==> src/rtl/xts_tweak_engine.sv <==
// XTS whitening stage around the Serpent core: pre/post-XOR with tweak T,
// advancing T by alpha in GF(2^128) after each block of a sector.
module xts_tweak_engine #(
  parameter int MAX_BLKS    = 32,
  parameter int CNT_W       = 6,
  parameter int TIMEOUT_CYC = 1023
) (
  input  logic             i_clk,
  input  logic             i_rst,
  input  logic             i_sector_start,
  input  logic [127:0]     i_tweak,
  input  logic             i_blk_valid,
  output logic             o_blk_ready,
  input  logic [127:0]     i_blk_data,
  input  logic             i_blk_last,
  output logic             o_core_start,
  output logic [127:0]     o_core_data,
  input  logic [127:0]     i_core_data,
  input  logic             i_core_valid,
  output logic             o_out_valid,
  input  logic             i_out_ready,
  output logic [127:0]     o_out_data,
  output logic             o_out_last,
  output logic             o_busy,
  output logic [CNT_W-1:0] o_blk_count,
  output logic             o_err
);

  localparam int TMO_W = $clog2(TIMEOUT_CYC + 1);
  // Counter is cleared in CORE_START, so this limit places o_err exactly
  // TIMEOUT_CYC cycles after the start pulse.
  localparam logic [TMO_W-1:0] TMO_LIM  = TMO_W'(TIMEOUT_CYC - 2);
  localparam logic [CNT_W-1:0] LAST_IDX = CNT_W'(MAX_BLKS - 1);

  typedef enum logic [2:0] {
    S_IDLE       = 3'd0,
    S_WAIT_BLK   = 3'd1,
    S_CORE_START = 3'd2,
    S_CORE_WAIT  = 3'd3,
    S_OUT_HOLD   = 3'd4
  } state_t;

  function automatic logic [127:0] gf_mul_alpha(input logic [127:0] t);
    gf_mul_alpha = {t[126:0], 1'b0} ^ (t[127] ? 128'h87 : 128'h0);
  endfunction

  state_t           state_q, state_d;
  logic [127:0]     tweak_q, tweak_d;
  logic [127:0]     core_data_q, core_data_d;
  logic [127:0]     out_data_q, out_data_d;
  logic             out_valid_q, out_valid_d;
  logic             out_last_q, out_last_d;
  logic             last_q, last_d;
  logic             core_start_q, core_start_d;
  logic             busy_q, busy_d;
  logic             err_q, err_d;
  logic [CNT_W-1:0] cnt_q, cnt_d;
  logic [TMO_W-1:0] tmo_q, tmo_d;

  // Next-state and datapath decode for the whitening sequencer
  always_comb begin
    state_d     = state_q;
    tweak_d     = tweak_q;
    core_data_d = core_data_q;
    out_data_d  = out_data_q;
    out_valid_d = out_valid_q;
    out_last_d  = out_last_q;
    last_d      = last_q;
    cnt_d       = cnt_q;
    tmo_d       = tmo_q;
    err_d       = 1'b0;
    case (state_q)
      S_IDLE: begin
        if (i_sector_start) begin
          tweak_d = i_tweak;
          cnt_d   = {CNT_W{1'b0}};
          state_d = S_WAIT_BLK;
        end else begin
          state_d = S_IDLE;
        end
      end
      S_WAIT_BLK: begin
        if (i_blk_valid) begin
          core_data_d = i_blk_data ^ tweak_q;
          last_d      = i_blk_last | (cnt_q == LAST_IDX);
          state_d     = S_CORE_START;
        end else begin
          state_d = S_WAIT_BLK;
        end
      end
      S_CORE_START: begin
        tmo_d   = {TMO_W{1'b0}};
        state_d = S_CORE_WAIT;
      end
      S_CORE_WAIT: begin
        if (i_core_valid) begin
          out_data_d  = i_core_data ^ tweak_q;
          out_valid_d = 1'b1;
          out_last_d  = last_q;
          tweak_d     = gf_mul_alpha(tweak_q);
          cnt_d       = cnt_q + CNT_W'(1);
          state_d     = S_OUT_HOLD;
        end else if (tmo_q == TMO_LIM) begin
          err_d   = 1'b1;
          state_d = S_IDLE;
        end else begin
          tmo_d = tmo_q + TMO_W'(1);
        end
      end
      S_OUT_HOLD: begin
        if (i_out_ready) begin
          out_valid_d = 1'b0;
          out_last_d  = 1'b0;
          state_d     = last_q ? S_IDLE : S_WAIT_BLK;
        end else begin
          state_d = S_OUT_HOLD;
        end
      end
      default: begin
        state_d = S_IDLE;
      end
    endcase
    core_start_d = (state_d == S_CORE_START);
    busy_d       = (state_d != S_IDLE);
  end

  // State, tweak and output registers
  always_ff @(posedge i_clk or posedge i_rst) begin
    if (i_rst) begin
      state_q      <= S_IDLE;
      tweak_q      <= 128'h0;
      core_data_q  <= 128'h0;
      out_data_q   <= 128'h0;
      out_valid_q  <= 1'b0;
      out_last_q   <= 1'b0;
      last_q       <= 1'b0;
      core_start_q <= 1'b0;
      busy_q       <= 1'b0;
      err_q        <= 1'b0;
      cnt_q        <= {CNT_W{1'b0}};
      tmo_q        <= {TMO_W{1'b0}};
    end else begin
      state_q      <= state_d;
      tweak_q      <= tweak_d;
      core_data_q  <= core_data_d;
      out_data_q   <= out_data_d;
      out_valid_q  <= out_valid_d;
      out_last_q   <= out_last_d;
      last_q       <= last_d;
      core_start_q <= core_start_d;
      busy_q       <= busy_d;
      err_q        <= err_d;
      cnt_q        <= cnt_d;
      tmo_q        <= tmo_d;
    end
  end

  assign o_blk_ready  = (state_q == S_WAIT_BLK);
  assign o_core_start = core_start_q;
  assign o_core_data  = core_data_q;
  assign o_out_valid  = out_valid_q;
  assign o_out_data   = out_data_q;
  assign o_out_last   = out_last_q;
  assign o_busy       = busy_q;
  assign o_blk_count  = cnt_q;
  assign o_err        = err_q;

endmodule

==> config.mk <==
export PLATFORM = asap7
export DESIGN_NAME = xts_tweak_engine
export DESIGN_NICKNAME = d
export VERILOG_FILES = /design/src/rtl/xts_tweak_engine.sv
export SDC_FILE = /design/constraint.sdc
export NUM_CORES = 1
export LEC_CHECK = 0
export ABC_AREA = 1
export ABC_CLOCK_PERIOD_IN_PS = 2380
export BUFFER_PORTS_ARGS = -buffer_cell BUFx4_ASAP7_75t_R
export CAP_MARGIN = 10
export CORE_UTILIZATION = 55
export CORNER = WC
export DETAILED_ROUTE_END_ITERATION = 6
export PLACE_DENSITY = 0.83
export SETUP_SLACK_MARGIN = 2.0
export SLEW_MARGIN = 15
export SYNTH_ARGS = -nofsm -noshare
export SYNTH_HDL_FRONTEND = slang
export SYNTH_SLANG_ARGS = --single-unit
==> constraint.sdc <==
# times in ps, capacitances in fF
create_clock -name i_clk -period 2380 [get_ports i_clk]
set_clock_uncertainty 10 [all_clocks]
set_input_delay 238 -clock i_clk [delete_from_list [all_inputs] [get_ports i_clk]]
set_output_delay 238 -clock i_clk [all_outputs]
set_load 0.5 [all_outputs]
==> Word level (Yosys, flattened, before mapping) <==
Cells that the tools add are included.
{ "totals": {"in_bits": 391, "output_inout_bits": 268, "reg_bits": 409, "word_cells": 65} }
{ "op_classes": {"n_mux": 25, "reduce_logical": 10, "addsub": 2, "n_eq_ne": 12, "bitwise": 4} }
{ "ops": {"columns": ["operator", "count"], "rows": [
  ["2-to-1 mux 128 bit", 2],
  ["one-hot mux 128 bit (2 select lines)", 1],
  ["bitwise XOR 128 bit", 2],
  ["bitwise XOR 128 x 8 -> 128 bit", 1],
  ["2-to-1 mux 10 bit", 2],
  ["one-hot mux 10 bit (2 select lines)", 1],
  ["one-hot mux 3 bit (5 select lines)", 1],
  ["2-to-1 mux 6 bit", 2],
  ["one-hot mux 6 bit (2 select lines)", 1],
  ["adder 10 x 1 -> 10 bit (second input constant)", 1],
  ["equality test 10 bit (second input constant)", 1],
  ["!= test 2 bit (second input constant)", 5],
  ["equality test 3 x 2 -> 1 bit (second input constant)", 3],
  ["2-to-1 mux 3 bit", 3],
  ["AND reduction 3 bit", 3],
  ["2-to-1 mux 1 bit", 8],
  ["2-to-1 mux 8 bit", 1],
  ["adder 6 x 1 -> 6 bit (second input constant)", 1],
  ["equality test 6 x 5 -> 1 bit (second input constant)", 1],
  ["nonzero test 2 bit", 3],
  ["one-hot mux 1 bit (2 select lines)", 2],
  ["AND reduction 2 bit", 2],
  ["equality test 3 x 1 -> 1 bit (second input constant)", 1],
  ["equality test 3 bit (second input constant)", 1],
  ["4 further kinds", 4]
]} }

==> Depth between registers and ports, before layout <==
Gate-level depths: netlist of run 1.
{ "depth": {"ltp_word": 5, "depth_mapped": 9, "depth_no_buf": 8} }

==> Least setup slack after synthesis of run 1 <==
Ideal clock, no wire load.
{ "synth_path": {"path_type": "register -> output", "startpoint": "register state_q[0]", "endpoint": "output o_blk_ready", "t_arrival_ps": 285.3, "t_required_ps": 2132.0, "stages_incl_launch_ff": 5, "path_buffers": 2, "setup_slack_ps": 1846.7, "path_cell_list": "DFFASRHQNx1 INVx1 AND3x1 BUFx2 BUFx2"} }
{ "synth_between": {"elab_chain_cells": 1} }
{ "synth_rtl": {"columns": ["item", "line_no", "rtl"], "rows": [
  ["start, declared", "47", "state_t state_q, state_d;"],
  ["start signal, assigned", "143", "state_q <= state_d;"],
  ["equality test 3 x 1 -> 1 bit", "158", "assign o_blk_ready = (state_q == S_WAIT_BLK);"],
  ["end, declared", "13", "output logic o_blk_ready,"]
]} }
Every way passes these cells.

==> Worst setup path after layout of run 1 <==
{ "layout_path": {"startpoint": "register state_q[1]", "endpoint": "register tweak_q[95]"} }
{ "layout_between": {"elab_chain_cells": 3, "word_cells_on_any_way": 7, "cone_classes": "eq/ne (3); mux (1); reduce/logical (3)"} }
{ "layout_rtl": {"columns": ["item", "line_no", "rtl"], "rows": [
  ["equality test 3 x 2 -> 1 bit / logical NOT 3 bit (equally long branches)", "72", "case (state_q)"],
  ["!= test 2 bit (no line) / nonzero test 2 bit (equally long branches)", null, null],
  ["AND reduction 3 bit (no line)", null, null],
  ["end signal, assigned", "144", "tweak_q <= tweak_d;"],
  ["end, declared", "48", "logic [127:0] tweak_q, tweak_d;"]
]} }
Several ways; a longest one is shown, not always the timed one.
A chain may end at the register's enable or synchronous reset.

==> results of run 1 <==
flip-flops by register name, summed over array words and instances, names as in the netlist:
name / cells
o_busy: 1
o_err: 1
o_out_data: 128
last_q: 1
o_core_data: 128
state_q: 3
o_core_start: 1
o_blk_count: 6
o_out_last: 1
o_out_valid: 1
tmo_q: 10
tweak_q: 128
metrics by stage:
| stage | util, % | setup WS, ps |
|---|---|---|
| after floorplan | - | 127.6 |
| after global placement | 69.43 | 1327 |
| after detailed placement | 69.43 | 1310 |
| after CTS | 71.02 | 1347 |
| after global routing | 71.57 | 1374 |
| final | 71.57 | 1401 |
cell usage after synthesis, types with 5 or more instances:
library cell	number	share of area, %
XOR2x2	6	0.30
NAND2x1	13	0.35
AOI21x1	5	0.18
AND2x2	7	0.19
XNOR2x2	256	13
NAND3x1	7	0.35
OAI22x1	5	0.23
BUFx6f	13	0.59
INVx1	288	3.9
AO21x1	518	14
DFFASRHQNx1	409	48
OAI21x1	11	0.40
BUFx3	12	0.33
BUFx2	119	2.7
NOR2x1	270	7.4
AND3x1	262	7.1
where the power goes:
| group | switching, W | internal (W) | leakage [nW] |
|---|---|---|---|
| sequential | 0.0000628 | 0.000259 | 922 |
| clock | 0.0000553 | 0.0000604 | 192 |
| combinational | 0.000183 | 0.000262 | 3180 |
metal layers:
| layer | wire length [um] | global-route usage [%] |
|---|---|---|
| M4 | 1719 | 7.347 |
| M7 | 0 | 0 |
| M2 | 2510 | 32.91 |
| M6 | 3 | 0 |
| M3 | 3922 | 28.47 |
| M5 | 444 | 3.820 |
logic make-up (layout without fill, tap and decap cells):
family                    count (synthesis)  in the layout  synth area share, %
buffers and inverters                   435           1022                7.626
other                                     1            409              0.01363
xor gates and xnor gates                262            262                13.10
and+or+nand+nor                         571            571                15.86
AOI/OAI and AO/OA                       543            543                15.07
DFF                                     409            409                48.33
worst min-delay path by stage:
stage | start | end | cells past startpoint
after floorplan | o_out_valid | o_out_valid | 1
after global placement | o_out_valid | o_out_valid | 1
after detailed placement | o_out_valid | o_out_valid | 1
after CTS | o_out_valid | o_out_valid | 1
after global routing | o_out_valid | o_out_valid | 1
final | o_out_valid | o_out_valid | 1
layout make-up:
cell class              count  share of cell area [%]
multi-input cells        1376                   34.11
repair buffers            691                   17.54
flip-flops and latches    409                   37.43
well taps                 178                   1.253
tie cells                 409                   4.319
clock inverters             5                  0.1091
inverters                 290                   3.122
clock buffers              36                   2.112
==> flow_summary.yaml, run 1 <==
pwr:
  total_power_w: 0.0008868
  ir_drop_mv: 0.8472
  power_density_nw_per_um2: 2141
  p_leak_nw: 4296
critical_path:
  crit_chain: "INVx1 > AND3x4 > NAND2x2 > NAND2x2 > BUFx10 > BUFx12 > BUFx2 > BUFx5 > NOR2x1 > AO21x1"
  slowest_stage: "BUFx5"
  crit_type: "flop to flop"
  rr_startpoint: "state_q[1]"
  arrival_ps: 1086
  cpMostUsedCell: "NAND2x2"
  critPathRequiredTime_ps: 2487
  reg2reg_slack_ps: 1401
  worst_setup_path_end_kind: "flop"
  crit_family: "buffers and inverters"
  crit_buf_inv: 5
  rr_endpoint: "tweak_q[95]"
  critical_path_depth: 10
  slowest_delay_ps: 142
  cp-endpoint: "tweak_q[95]"
  reg2regPathDepth: 10
  startpoint: "state_q[1]"
  crit_fanout: 82
  worstSetupStartpointType: "flop"
sta:
  hold_viol: 0
  period_minus_slack_ps: 979.2
  max_freq_mhz: 1021
  grt_setup_unrepaired: "false"
  slew_headroom_pct: 1.498
  timing.hold.ws_ps: 77.63
  setup_tns_ps: 0
  setup_viol: 0
  final_max_slew_viol_count: 0
  worst_pin_slew_ps: 315.2
  min_period_over_period_pct: 41.14
route:
  route.detailed.drc: 0
  vias: 24774
  viasPerCell: 7.299
  wire_per_inst_um: 2.534
  first_pass_iters: 6
  wl_mm: 8.600
  drt_iter0_drc: 647
  ant_nets: 0
placement:
  portBuffers: 658
  postPlaceCellArea_um2: 401.8
  placed_cells: 3342
  place_congestion: 0.6273
  dp_hpwl_mm: 6.369
yosys:
  ys_seq_area_share_pct: 48.33
  post_synth_inst_count: 2221
  synth_cell_types: 28
  synth-main-ff-cell: "DFFASRHQNx1"
  syn_area_um2: 320.8
  syn_avg_cell_area_um2: 0.1445
  ys_seq_elements: 409
  async_flop_share_pct: 100.0
  synth_warnings: 1
clocking:
  cts_buffers: 23
  clock_sinks: 409
  postCtsSetupRepairBufs: 0
  clock_latency_ps: 136
  cts_max_path_buffers: 3
  cts_root_buf: "BUFx8"
  cts_tree: "done"
  ctsHoldBuffers: 0
  post_cts_resized: 0
  path_clk_slew_ps: 25
  htree_num_levels: 1
layout:
  fillers: 2777
  layout-drive-gt1-share_pct: 31.53
  syn2layout_area_growth_pct: 29.09
  final_common_cell: "BUFx4"
  nets: 3591
  regArea_um2: 155.0
  multi_input_area_um2: 141.3
  diodes: 0
  fin_area_um2: 414.2
  most-common-layout-cells: "657 x BUFx4, 518 x AO21x1, 409 x DFFASRHQNx1, 409 x TIEHIx1, 286 x INVx1"
  fin_cells: 3394
run_status:
  status: "complete, no violations"
floorplan:
  start_util_pct: 55.44
  top_level_ports: 659
  die_h_um: 26.15
  die_w_um: 26.15
  dieArea_um2: 683.9
  row_count: 89
  core_area_um2: 578.7
grt:
  first_global_vias: 22475
  grt_pass1_wl_mm: 12.62
  grt_start_max_net_pins: 103
  overflow: 0
  grt.total_usage_pct: 14.64
min_path:
  min_path_type: "flop to flop"
run:
  cap_violations: 0
No activity file was read; power rests on OpenSTA's default activity.
==> inputs of run 2 (changes only) <==
--- a/config.mk
+++ b/config.mk
@@ -6,13 +6,13 @@
 export NUM_CORES = 1
 export LEC_CHECK = 0
 export ABC_AREA = 1
-export ABC_CLOCK_PERIOD_IN_PS = 2380
+export ABC_CLOCK_PERIOD_IN_PS = 860
 export BUFFER_PORTS_ARGS = -buffer_cell BUFx4_ASAP7_75t_R
 export CAP_MARGIN = 10
-export CORE_UTILIZATION = 55
+export CORE_UTILIZATION = 49
 export CORNER = WC
 export DETAILED_ROUTE_END_ITERATION = 6
-export PLACE_DENSITY = 0.83
+export PLACE_DENSITY = 0.78
 export SETUP_SLACK_MARGIN = 2.0
 export SLEW_MARGIN = 15
 export SYNTH_ARGS = -nofsm -noshare
==> constraint.sdc (replaced) <==
# times in ps, capacitances in fF
create_clock -name i_clk -period 860 [get_ports i_clk]
set_clock_uncertainty 10 [all_clocks]
set_input_delay 86 -clock i_clk [delete_from_list [all_inputs] [get_ports i_clk]]
set_output_delay 86 -clock i_clk [all_outputs]
set_load 0.5 [all_outputs]
==> run 2 against run 1 <==
  * Register-to-register slack lost 1200 ps
  * Hold slack lost 71 ps
  * Total power grew to 2.8 times the previous value
  * Global-route usage shrank 1.4 points
  * Final cell count grew 2.0%
  * Setup slack lost 1300 ps
==> flow_summary.yaml, run 2 (synthesis results as in run 1) <==
run_status:
  status: "complete, no violations"
layout:
  final_common_cell: "BUFx4"
  layout-drive-gt1-share_pct: 31.74
  fillers: 3119
  nets: 3600
  fin_area_um2: 415.5
  diodes: 0
  fin_cells: 3462
  syn2layout_area_growth_pct: 29.49
  most-common-layout-cells: "657 x BUFx4, 518 x AO21x1, 409 x DFFASRHQNx1, 409 x TIEHIx1, 286 x INVx1"
sta:
  grt_setup_unrepaired: "false"
  period_minus_slack_ps: 734.6
  min_period_over_period_pct: 85.42
  worst_pin_slew_ps: 263.8
  setup_viol: 0
  final_max_slew_viol_count: 0
  setup_tns_ps: 0
  hold_viol: 0
  slew_headroom_pct: 17.56
  max_freq_mhz: 1361
critical_path:
  reg2reg_slack_ps: 216
  slowest_stage: "BUFx2"
  crit_chain: "INVx1 > AND3x1 > BUFx2 > BUFx4"
  crit_type: "flop to primary output"
  worst_setup_path_end_kind: "primary output"
  critPathRequiredTime_ps: 764
  slowest_delay_ps: 143
  worstSetupStartpointType: "flop"
  arrival_ps: 639
  crit_buf_inv: 3
  crit_family: "buffers and inverters"
  crit_fanout: 35
placement:
  placed_cells: 3413
  place_congestion: 0.5844
  portBuffers: 658
  dp_hpwl_mm: 6.452
  postPlaceCellArea_um2: 404.8
clocking:
  cts_max_path_buffers: 3
  post_cts_resized: 0
  cts_buffers: 25
  cts_tree: "done"
  clock_latency_ps: 137
  clock_sinks: 409
  cts_root_buf: "BUFx8"
  htree_num_levels: 1
  path_clk_slew_ps: 25
pwr:
  ir_drop_mv: 2.006
  power_density_nw_per_um2: 5888
  p_leak_nw: 4260
  total_power_w: 0.002446
grt:
  grt_start_max_net_pins: 91
  grt_pass1_wl_mm: 12.81
  grt.total_usage_pct: 13.25
  overflow: 0
  first_global_vias: 22344
floorplan:
  top_level_ports: 659
  core_area_um2: 648.3
  die_w_um: 27.59
  die_h_um: 27.59
  dieArea_um2: 761.1
  row_count: 94
  start_util_pct: 49.49
route:
  viasPerCell: 7.050
  wl_mm: 8.664
  drt_iter0_drc: 593
  first_pass_iters: 4
  wire_per_inst_um: 2.503
  route.detailed.drc: 0
  ant_nets: 0
  vias: 24406
min_path:
  min_path_type: "input port to flop"
run:
  cap_violations: 0
-- run 2: cell count changes in the layout (fill, tap and decap cells not counted), sizes merged --
| cell | previous run | this run |
|---|---|---|
| CKINVDC | 0 | 1 |
| BUF | 727 | 736 |
-- run 2: path summary, 6_finish.rpt --
check,depth (start not counted),start,to
min reg2reg,1,o_out_valid,o_out_valid
max in group asynchronous,5,i_rst,o_core_data[124]
min,3,i_tweak[83],tweak_q[83]
min in group asynchronous,4,i_rst,o_core_data[88]
max reg2reg,8,state_q[1],tweak_q[28]
max,4,state_q[0],o_blk_ready
-- run 2: routing by layer --
| metal | routed length, um | part of all wire (%) | global-route usage (%) |
|---|---|---|---|
| M4 | 1488 | 17 | 6.564 |
| M6 | 0 | 0 | 0 |
| M5 | 452 | 5.2 | 3.564 |
| M7 | 0 | 0 | 0 |
| M2 | 2728 | 31 | 29.66 |
| M3 | 3994 | 46 | 25.80 |
-- run 2: area by class of cell --
type                            instances  area (um^2)  share of cell area (%)
Sequential cell                       409        155.0                   37.32
Tie cell                              409        17.89                   4.306
Tap cell                              236        6.882                   1.656
Inverter                              290        13.03                   3.137
Clock buffer                           38        9.200                   2.214
Multi-Input combinational cell       1376        141.3                   34.01
Timing Repair Buffer                  698        71.37                   17.18
Clock inverter                          6       0.7582                  0.1825
-- run 2: metrics by stage --
stage                     setup slack, ps  hold slack [ps]  utilization, %
after floorplan                     113.0            69.95               -
after global placement              247.4            73.53           62.44
final                               125.4            6.667           64.09
after CTS                           126.4           0.3057           64.01
after global routing                102.0           0.7608           64.09
after detailed placement            241.1            75.04           62.44
-- run 2: where the power goes --
group / total [W] / internal, W / switching (W)
registers: 0.000890 / 0.000716 / 0.000173
logic: 0.00122 / 0.000714 / 0.000506
clock network: 0.000333 / 0.000176 / 0.000157
-- run 2: worst min-delay path, stage by stage --
cell	delay, ps
BUFx4	34
AO21x1	31
AO21x1	30
-- run 2: what timing repair did --
item / 4_1_cts / 5_1_grt
hold buffers: 3 / 1
hold endpoints to repair: 88 / 2
setup buffers: 0 / 0
==> inputs of run 3 (changes only) <==
--- a/config.mk
+++ b/config.mk
@@ -5,14 +5,14 @@
 export SDC_FILE = /design/constraint.sdc
 export NUM_CORES = 1
 export LEC_CHECK = 0
-export ABC_AREA = 1
+export ABC_AREA = 0
 export ABC_CLOCK_PERIOD_IN_PS = 860
 export BUFFER_PORTS_ARGS = -buffer_cell BUFx4_ASAP7_75t_R
 export CAP_MARGIN = 10
-export CORE_UTILIZATION = 49
+export CORE_UTILIZATION = 50
 export CORNER = WC
 export DETAILED_ROUTE_END_ITERATION = 6
-export PLACE_DENSITY = 0.78
+export PLACE_DENSITY = 0.79
 export SETUP_SLACK_MARGIN = 2.0
 export SLEW_MARGIN = 15
 export SYNTH_ARGS = -nofsm -noshare
==> run 3 against run 2 <==
  * Clock-buffer cell count decreased by 1
  * Global-route usage increased by 0.37 points
  * Combinational power increased by 13%
  * Die area increased by 1.6%
  * Largest power group unchanged
  * Critical path depth increased by 1
  * Register-to-register slack about the same
  * Critical endpoint is now tweak_q[107]
  * Largest cell class unchanged
  * Cell area increased by 2.8%
  * Hold slack improved by 2.7 ps
==> flow_summary.yaml, run 3 <==
route:
  wire_per_inst_um: 2.512
  viasPerCell: 7.100
  drt_iter0_drc: 701
  first_pass_iters: 4
  route.detailed.drc: 0
  ant_nets: 0
  vias: 25574
  wl_mm: 9.048
layout:
  fin_cells: 3602
  final_common_cell: "BUFx4"
  layout-drive-gt1-share_pct: 38.56
  nets: 3738
  diodes: 0
  most-common-layout-cells: "658 x BUFx4, 514 x AO21x1, 411 x INVx1"
  syn2layout_area_growth_pct: 28.25
sta:
  fin_ws_ps: 216.8
  slew_headroom_pct: 10.41
  period_minus_slack_ps: 643.2
  timing.hold.ws_ps: 9.348
  final_max_slew_viol_count: 0
  grt_setup_unrepaired: "false"
  max_freq_mhz: 1555
  setup_viol: 0
  setup_tns_ps: 0
  min_period_over_period_pct: 74.79
  hold_viol: 0
  worst_pin_slew_ps: 286.7
clocking:
  ctsHoldBuffers: 7
  postCtsSetupRepairBufs: 0
  post_cts_resized: 0
  cts_buffers: 25
  path_clk_slew_ps: 26
  cts_root_buf: "BUFx8"
  htree_num_levels: 1
  cts_max_path_buffers: 3
  cts_tree: "done"
  clock_sinks: 409
  clock_latency_ps: 138
critical_path:
  worst_setup_path_end_kind: "flop"
  worstSetupStartpointType: "flop"
  critPathRequiredTime_ps: 948
  crit_fanout: 61
  crit_chain: "INVx4 > AO31x2 > NAND2x2 > BUFx5 > OA21x2"
  crit_type: "flop to flop"
  slowest_stage: "DFFASRHQNx1"
  arrival_ps: 731
  slowest_delay_ps: 149
grt:
  first_global_vias: 23597
  overflow: 0
  grt_pass1_wl_mm: 13.36
  grt.total_usage_pct: 13.62
  grt_start_max_net_pins: 95
yosys:
  synth_top_cells_by_count: "514 x AO21x1, 413 x INVx1, 409 x DFFASRHQNx1"
  yosysTopAreaCellShare_pct: 46.56
  async_flop_share_pct: 100.0
  syn_avg_cell_area_um2: 0.1400
  synth_area_leaders: "DFFASRHQNx1 47%, AO21x1 14%, XOR2x2 6.3%"
  synth_cell_types: 35
  post_synth_inst_count: 2378
  synth-main-ff-cell: "DFFASRHQNx1"
  synth_warnings: 1
  yosysTopAreaCell: "DFFASRHQNx1"
  ys_seq_elements: 409
  yosysMostFrequentCell: "AO21x1"
  ys_seq_area_share_pct: 46.56
  syn_area_um2: 333.0
floorplan:
  core_area_um2: 660.7
  dieArea_um2: 773.2
  top_level_ports: 659
  row_count: 95
  start_util_pct: 50.40
  die_h_um: 27.81
  die_w_um: 27.81
pwr:
  power_density_nw_per_um2: 6129
  total_power_w: 0.002617
  ir_drop_mv: 2.333
  p_leak_nw: 4517
run:
  cap_violations: 0
min_path:
  min_path_type: "input port to flop"
placement:
  dp_hpwl_mm: 6.825
  placed_cells: 3547
  portBuffers: 658
  place_congestion: 0.5953
  post-place-ws_ps: 212.8
run_status:
  status: "complete, no violations"
==> run 3: changes by cell type in the layout (fill, tap and decap cells not counted), moves of 9 or more <==
cell / change
OA21x2: +127
OR4x1: +9
INVx1: +125
NAND2x1: -11
AND4x1: +129
AND3x1: -255
AND2x2: +128
XNOR2x2: -127
XOR2x2: +125
NOR2x1: -133
==> run 3: area by class of cell <==
class / instances / area, um^2
Clock buffer: 37 / 9.317
Clock inverter: 7 / 0.9769
Fill cell: 3231 / 233.6
Inverter: 415 / 18.44
Multi-Input combinational cell: 1383 / 146.2
Sequential cell: 409 / 155.0
Tap cell: 238 / 6.940
Tie cell: 409 / 17.89
Timing Repair Buffer: 704 / 72.33
==> run 3: report_power, final <==
group | total (W) | internal, W | switching [W]
sequential | 0.000890 | 0.000744 | 0.000145
combinational | 0.00138 | 0.000815 | 0.000566
clock | 0.000343 | 0.000181 | 0.000162
total | 0.00262 | 0.00174 | 0.000872
==> run 3: worst max-delay path: cells and delay by family, from the launching register on <==
kind / cells / cell delay, ps
and+or+nand+nor: 1 / 71
DFF: 1 / 149
buffers and inverters: 2 / 170
AOI/OAI and AO/OA: 2 / 148
==> run 3: logic make-up after synthesis <==
group | after synthesis | synth area share, %
buf+inv | 585 | 9.544
flops | 409 | 46.56
other cells | 1 | 0.01313
simple gates | 446 | 12.50
xor+xnor | 260 | 12.52
compound gates | 677 | 18.87
==> run 3: final timing paths <==
kind / from / slack [ps] / depth (start not counted) / to
max in group asynchronous: i_rst / 536 / 6 / o_out_data[23]
setup / recovery: state_q[1] / 217 / 5 / tweak_q[107]
hold reg to reg: o_out_last / 76 / 1 / o_out_last
min in group asynchronous: i_rst / 29 / 4 / o_core_data[59]
setup reg to reg: state_q[1] / 217 / 5 / tweak_q[107]
hold / removal: i_tweak[49] / 9 / 3 / tweak_q[49]
==> run 3: layer usage <==
layer,wire length [um],vias to the layer above,global-route usage [%]
M1,-,9109,-
M2,2824,13709,29.50
M3,4189,2220,26.83
M4,1206,532,4.402
M5,827,4,6.715
M6,0,0,0
M7,0,-,0
==> run 3: stage by stage <==
step                      util (%)  instance area (um^2)
after floorplan                  -                 350.9
after global placement       62.85                 415.3
after detailed placement     62.85                 415.3
after CTS                    64.49                 426.1
after global routing         64.64                 427.1
final                        64.64                 427.1
